==> config.mk <==
export PLATFORM = ihp-sg13g2
export DESIGN_NAME = morse_char_sequencer
export DESIGN_NICKNAME = d
export VERILOG_FILES = /design/src/rtl/morse_pkg.sv /design/src/rtl/morse_codebook.sv /design/src/rtl/morse_char_sequencer.sv
export SDC_FILE = /design/constraint.sdc
export NUM_CORES = 1
export LEC_CHECK = 0
export BUFFER_PORTS_ARGS = -buffer_cell sg13g2_buf_2
export CAP_MARGIN = 20
export CORE_AREA = 20 20 153 156
export DETAILED_ROUTE_END_ITERATION = 8
export DIE_AREA = 0 0 173 176
export PLACE_DENSITY = 0.68
export SLEW_MARGIN = 20
export SYNTH_ARGS = -nofsm -noshare
export SYNTH_HDL_FRONTEND = slang
export SYNTH_HIERARCHICAL = 1
export SYNTH_SLANG_ARGS = --single-unit
==> constraint.sdc <==
create_clock -name iCLK -period 1.3 [get_ports iCLK]
set_input_delay 0.13 -clock iCLK [delete_from_list [all_inputs] [get_ports iCLK]]
set_output_delay 0.13 -clock iCLK [all_outputs]
set_load 0.05 [all_outputs]
==> src/rtl/morse_pkg.sv <==
// Shared types and timing constants for the Morse keyer: FSM states, codebook entry
// layout, and gap/mark lengths in Morse units.
package morse_pkg;

  typedef enum logic [2:0] {
    S_IDLE,
    S_MARK,
    S_ELEM_GAP,
    S_CHAR_GAP,
    S_WORD_GAP
  } state_t;

  typedef struct packed {
    logic [2:0] len;
    logic [4:0] pat;
  } code_t;

  localparam logic [2:0] U_ELEM       = 3'd1;
  localparam logic [2:0] U_CHAR       = 3'd3;
  localparam logic [2:0] U_WORD_EXTRA = 3'd4;
  localparam logic [2:0] U_DOT        = 3'd1;
  localparam logic [2:0] U_DASH       = 3'd3;

  // Element idx of a code; element 0 is the MSB of the len-bit pattern.
  function automatic logic elem_bit(input code_t c, input logic [2:0] idx);
    logic [7:0] p;
    logic [2:0] sel;
    p   = {3'b000, c.pat};
    sel = c.len - 3'd1 - idx;
    return p[sel];
  endfunction

  function automatic logic [2:0] mark_units(input logic dash);
    return dash ? U_DASH : U_DOT;
  endfunction

endpackage

==> src/rtl/morse_codebook.sv <==
// Combinational ASCII -> Morse lookup. Lowercase folds to uppercase; space is flagged
// separately; anything else reports neither valid nor space.
module morse_codebook
  import morse_pkg::*;
(
  input  logic [7:0] i_char,
  output logic       o_valid,
  output logic       o_space,
  output code_t      o_code
);

  logic [7:0] w_up;
  assign w_up = (i_char >= 8'h61 && i_char <= 8'h7A) ? i_char - 8'd32 : i_char;

  always_comb begin
    o_valid = 1'b1;
    o_space = 1'b0;
    o_code  = '0;
    case (w_up)
      "A": o_code = {3'd2, 5'b00001};
      "B": o_code = {3'd4, 5'b01000};
      "C": o_code = {3'd4, 5'b01010};
      "D": o_code = {3'd3, 5'b00100};
      "E": o_code = {3'd1, 5'b00000};
      "F": o_code = {3'd4, 5'b00010};
      "G": o_code = {3'd3, 5'b00110};
      "H": o_code = {3'd4, 5'b00000};
      "I": o_code = {3'd2, 5'b00000};
      "J": o_code = {3'd4, 5'b00111};
      "K": o_code = {3'd3, 5'b00101};
      "L": o_code = {3'd4, 5'b00100};
      "M": o_code = {3'd2, 5'b00011};
      "N": o_code = {3'd2, 5'b00010};
      "O": o_code = {3'd3, 5'b00111};
      "P": o_code = {3'd4, 5'b00110};
      "Q": o_code = {3'd4, 5'b01101};
      "R": o_code = {3'd3, 5'b00010};
      "S": o_code = {3'd3, 5'b00000};
      "T": o_code = {3'd1, 5'b00001};
      "U": o_code = {3'd3, 5'b00001};
      "V": o_code = {3'd4, 5'b00001};
      "W": o_code = {3'd3, 5'b00011};
      "X": o_code = {3'd4, 5'b01001};
      "Y": o_code = {3'd4, 5'b01011};
      "Z": o_code = {3'd4, 5'b01100};
      "0": o_code = {3'd5, 5'b11111};
      "1": o_code = {3'd5, 5'b01111};
      "2": o_code = {3'd5, 5'b00111};
      "3": o_code = {3'd5, 5'b00011};
      "4": o_code = {3'd5, 5'b00001};
      "5": o_code = {3'd5, 5'b00000};
      "6": o_code = {3'd5, 5'b10000};
      "7": o_code = {3'd5, 5'b11000};
      "8": o_code = {3'd5, 5'b11100};
      "9": o_code = {3'd5, 5'b11110};
      " ": begin
        o_valid = 1'b0;
        o_space = 1'b1;
      end
      default: o_valid = 1'b0;
    endcase
  end

endmodule

==> src/rtl/morse_char_sequencer.sv <==
// Character-level Morse keyer: accepts ASCII over valid/ready, times marks and gaps in
// units of UNIT_DIV clocks, and gates a free-running tone onto the speaker output.
module morse_char_sequencer
  import morse_pkg::*;
#(
  parameter int UNIT_DIV = 12500000,
  parameter int TONE_BIT = 17
) (
  input  logic       iCLK,
  input  logic       iRST_N,
  input  logic [7:0] iCHAR,
  input  logic       iVALID,
  output logic       oREADY,
  output logic       oKEY,
  output logic       oSOUND,
  output logic       oBUSY
);

  localparam int PW = $clog2(UNIT_DIV);

  state_t          r_state;
  logic [PW-1:0]   r_pre;
  logic [2:0]      r_units;
  logic [2:0]      r_idx;
  code_t           r_code;
  logic            r_key;
  logic [TONE_BIT:0] r_tone;

  logic  w_valid, w_space, w_xfer, w_tick, w_unit_done, w_last;
  code_t w_code;

  morse_codebook u_codebook (
    .i_char (iCHAR),
    .o_valid(w_valid),
    .o_space(w_space),
    .o_code (w_code)
  );

  assign oREADY      = (r_state == S_IDLE);
  assign oBUSY       = (r_state != S_IDLE);
  assign oKEY        = r_key;
  assign oSOUND      = r_key & r_tone[TONE_BIT];
  assign w_xfer      = iVALID && oREADY;
  assign w_tick      = (r_pre == PW'(UNIT_DIV - 1));
  assign w_unit_done = w_tick && (r_units == 3'd1);
  assign w_last      = (r_idx == r_code.len - 3'd1);

  always_ff @(posedge iCLK) begin
    if (!iRST_N) begin
      r_state <= S_IDLE;
      r_pre   <= '0;
      r_units <= '0;
      r_idx   <= '0;
      r_code  <= '0;
      r_key   <= 1'b0;
      r_tone  <= '0;
    end else begin
      r_tone <= r_tone + 1'b1;
      // Prescaler wraps on the unit tick, so every state exit leaves it at zero.
      if (r_state != S_IDLE) begin
        r_pre <= w_tick ? '0 : r_pre + 1'b1;
        if (w_tick && !w_unit_done) r_units <= r_units - 3'd1;
      end
      case (r_state)
        S_IDLE: if (w_xfer) begin
          r_pre <= '0;
          if (w_valid) begin
            r_state <= S_MARK;
            r_key   <= 1'b1;
            r_code  <= w_code;
            r_idx   <= '0;
            r_units <= mark_units(elem_bit(w_code, 3'd0));
          end else if (w_space) begin
            r_state <= S_WORD_GAP;
            r_units <= U_WORD_EXTRA;
          end
        end
        S_MARK: if (w_unit_done) begin
          r_key <= 1'b0;
          if (w_last) begin
            r_state <= S_CHAR_GAP;
            r_units <= U_CHAR;
          end else begin
            r_state <= S_ELEM_GAP;
            r_units <= U_ELEM;
            r_idx   <= r_idx + 3'd1;
          end
        end
        S_ELEM_GAP: if (w_unit_done) begin
          r_state <= S_MARK;
          r_key   <= 1'b1;
          r_units <= mark_units(elem_bit(r_code, r_idx));
        end
        S_CHAR_GAP, S_WORD_GAP: if (w_unit_done) r_state <= S_IDLE;
        default: r_state <= S_IDLE;
      endcase
    end
  end

endmodule

==> flow_metrics.tcl <==
set metrics [dict create \
    status "finished, violations left" \
    violations "fanout limit, setup timing" \
    area_delta_synth_final_pct 29.6 \
    grt_max_degree 17 \
    routed_wl_um 13700 \
    dp_slack_ns -0.171 \
    metal3_usage 0.0893 \
    netlist_instances 495 \
    max_slew.worst_pin.slew_ns 0.240 \
    hp-class "in -> reg" \
    fmax_ghz 0.735 \
    r2r-end "r_idx[1]$_SDFFE_PN0P_" \
    ant_nets 0 \
    synth_cell_types 38 \
    wl_per_cell_um 18.9 \
    ir_drop_mv 6.14 \
    wl_metal4_um 617 \
    power.total_uw 4370 \
    tap_cells 0 \
    slew_headroom 0.904 \
    clock_latency_ns 0.34 \
    setup_slack_ns -0.0608 \
    wl_metal2_um 7640 \
    stdcell_count 725 \
    antenna_found_initial 0 \
    drc_errors 0 \
    routed_via_density 5.47 \
    worstHoldStart "iVALID" \
    gp_congestion 0.489 \
    grt_pass1_vias 3936 \
    metal2_usage 0.170 \
    cts_tree "done" \
    rsz0062_at_grt "yes" \
    fin_crit_sh 1.05 \
    dieArea_um2 30400 \
    yosysSeqAreaShare 0.405 \
    drv_fanout 1 \
    slew_viol_final 0 \
    grt_usage 0.0621 \
    cp.arrival_ns 1.57 \
    finalCriticalPeriod_ns 1.36 \
    hold_depth 3 \
    critical_path_class "reg -> reg" \
    min_to "r_units[2]$_SDFF_PN0_" \
    vias 3967 \
    clkSlewWorstSetupHoldPaths_ns 0.03 \
    synth-seq-cells 60 \
    r2r-start "r_pre[16]$_SDFF_PN0_" \
    wl_metal3_um 5460 \
    root_buffer "buf_4" \
    worst_clock_skew_ns 0.0108 \
    fin_tns_setup_ns -0.198 \
    p_per_area_nw_per_um2 465 \
    grt_use_metal4 0 \
    yosys_warnings 4 \
    overflow 0 \
    cts.sinks 60 \
    critPathCaptureType "flip-flop" \
    drive_gt1_frac 0.153 \
    portBuffers 14 \
    reg2reg_slack_ns -0.06 \
    p_leak_uw 0.547 \
    die-width_um 173 \
    finalSetupViolCount 8 \
    row_count 35 \
    required_ns 1.51 \
    cts_buffers 17 \
    nets 734 \
    drt_iter0_markers 220 \
    fp.coreArea_um2 17500 \
    cts.path.max_buffers 2 \
    grt_busiest_layer "Metal2" \
    fin_util 0.537 \
    die_y_um 176 \
    ys.flop_type "dfrbpq_1" \
    initial_core_util 0.414 \
    pin_count 15 \
    crit_fanout 6 \
    r2r_cells 8 \
    grt_pass1_wl_um 22600 \
    first_pass_iters 4 \
    h-tree-depth 4 \
    startpoint_type "flip-flop" \
    hold_viol_final 0 \
    place_hpwl_um 10600 \
    avgSynthCellArea_um2 14.7 \
    max_cap_viol_count 0 \
    n_antenna_cell 0 \
    placed_cells 689 \
    synth_area_um2 7260 \
]
## Yosys cell counts, drive strengths merged, types with 16 or more instances
master,n,area share
buf,20,0.036
nand2,43,0.044
inv,29,0.023
nor3,16,0.023
o21ai,35,0.044
xnor2,29,0.058
nand2b,23,0.030
xor2,19,0.038
dfrbpq,60,0.41
nand3,17,0.021
a21oi,29,0.036
nor2,72,0.074
## sequential cells by signal, summed over array words and instances (netlist names)
signal   count
r_pre       24
r_tone      18
r_code       8
r_idx        3
r_state      3
r_units      3
oKEY         1
## metrics by stage
step                instance area [µm²]  hold WS (ns)
global route                       9410        0.0217
CTS                                9220        0.0286
finish                             9410        0.0569
detailed placement                 8650         0.299
floorplan                          7700         0.217
global placement                   8650         0.296
## report_power, final
group / internal (µW) / total, µW / switching (µW)
logic: 150 / 376 / 226
registers: 2520 / 2530 / 9.23
clock network: 935 / 1460 / 528
## placed cells by master (no fill, tap or decap), types with 22 or more instances in the layout
cell type / n
xnor2_1: 29
nor2_1: 52
tiehi: 60
o21ai_1: 35
nand2_1: 38
nand2b_1: 22
buf_2: 35
dfrbpq_1: 58
inv_1: 32
buf_1: 126
a21oi_1: 28
## repair_timing
| action | CTS | global route |
|---|---|---|
| hold endpoints to repair | 1 | 0 |
| hold buffers | 1 | 0 |
| endpoints found under the setup margin | 23 | 26 |
| setup buffers | 6 | 9 |
| pin swaps | 26 | 27 |
| resized for setup | 14 | 31 |
## worst max-delay path: stages, from the launching register on
cell and delay [ns]:
dfrbpq_1 0.17, or4_1 0.23, nor4_2 0.10, nand4_1 0.13, buf_2 0.12, or4_1 0.24
buf_1 0.09, o21ai_1 0.08, a21oi_1 0.07
## cell type report
cell class              count  area, µm²
inverters                  29        163
repair buffers            170       1410
tie cells                  60        435
clock inverters             4       21.8
flip-flops and latches     60       2940
fillers                  1021       8120
clock buffers              17        392
multi-input cells         385       4040
## kinds of logic after synthesis
group,share of synthesized area
AND/OR/NAND/NOR,0.302
AO/OA/AOI/OAI,0.124
flip-flops,0.405
buffers and inverters,0.0588
XOR/XNOR,0.0960
multiplexers,0.0125
other,0.00100
## routing by layer
metal,up-vias,share of wire
Metal2,1729,0.56
Metal5,-,0
Metal4,0,0.045
Metal3,106,0.40
Metal1,2132,-
## worst max-delay path by stage
stage	cells past startpoint	startpoint	slack, ns	end
after floorplan	8	r_state[2]$_SDFFE_PN0P_	-0.05	r_pre[21]$_SDFF_PN0_
after global placement	14	iCHAR[4]	-0.16	r_units[1]$_SDFF_PN0_
after CTS	9	r_pre[18]$_SDFF_PN0_	-0.05	r_state[0]$_SDFFE_PN0P_
after global routing	8	r_pre[16]$_SDFF_PN0_	-0.15	r_idx[1]$_SDFFE_PN0P_
after detailed placement	13	iCHAR[3]	-0.17	r_state[0]$_SDFFE_PN0P_
final	8	r_pre[16]$_SDFF_PN0_	-0.06	r_idx[1]$_SDFFE_PN0P_
(Power assumes the default switching activity.)
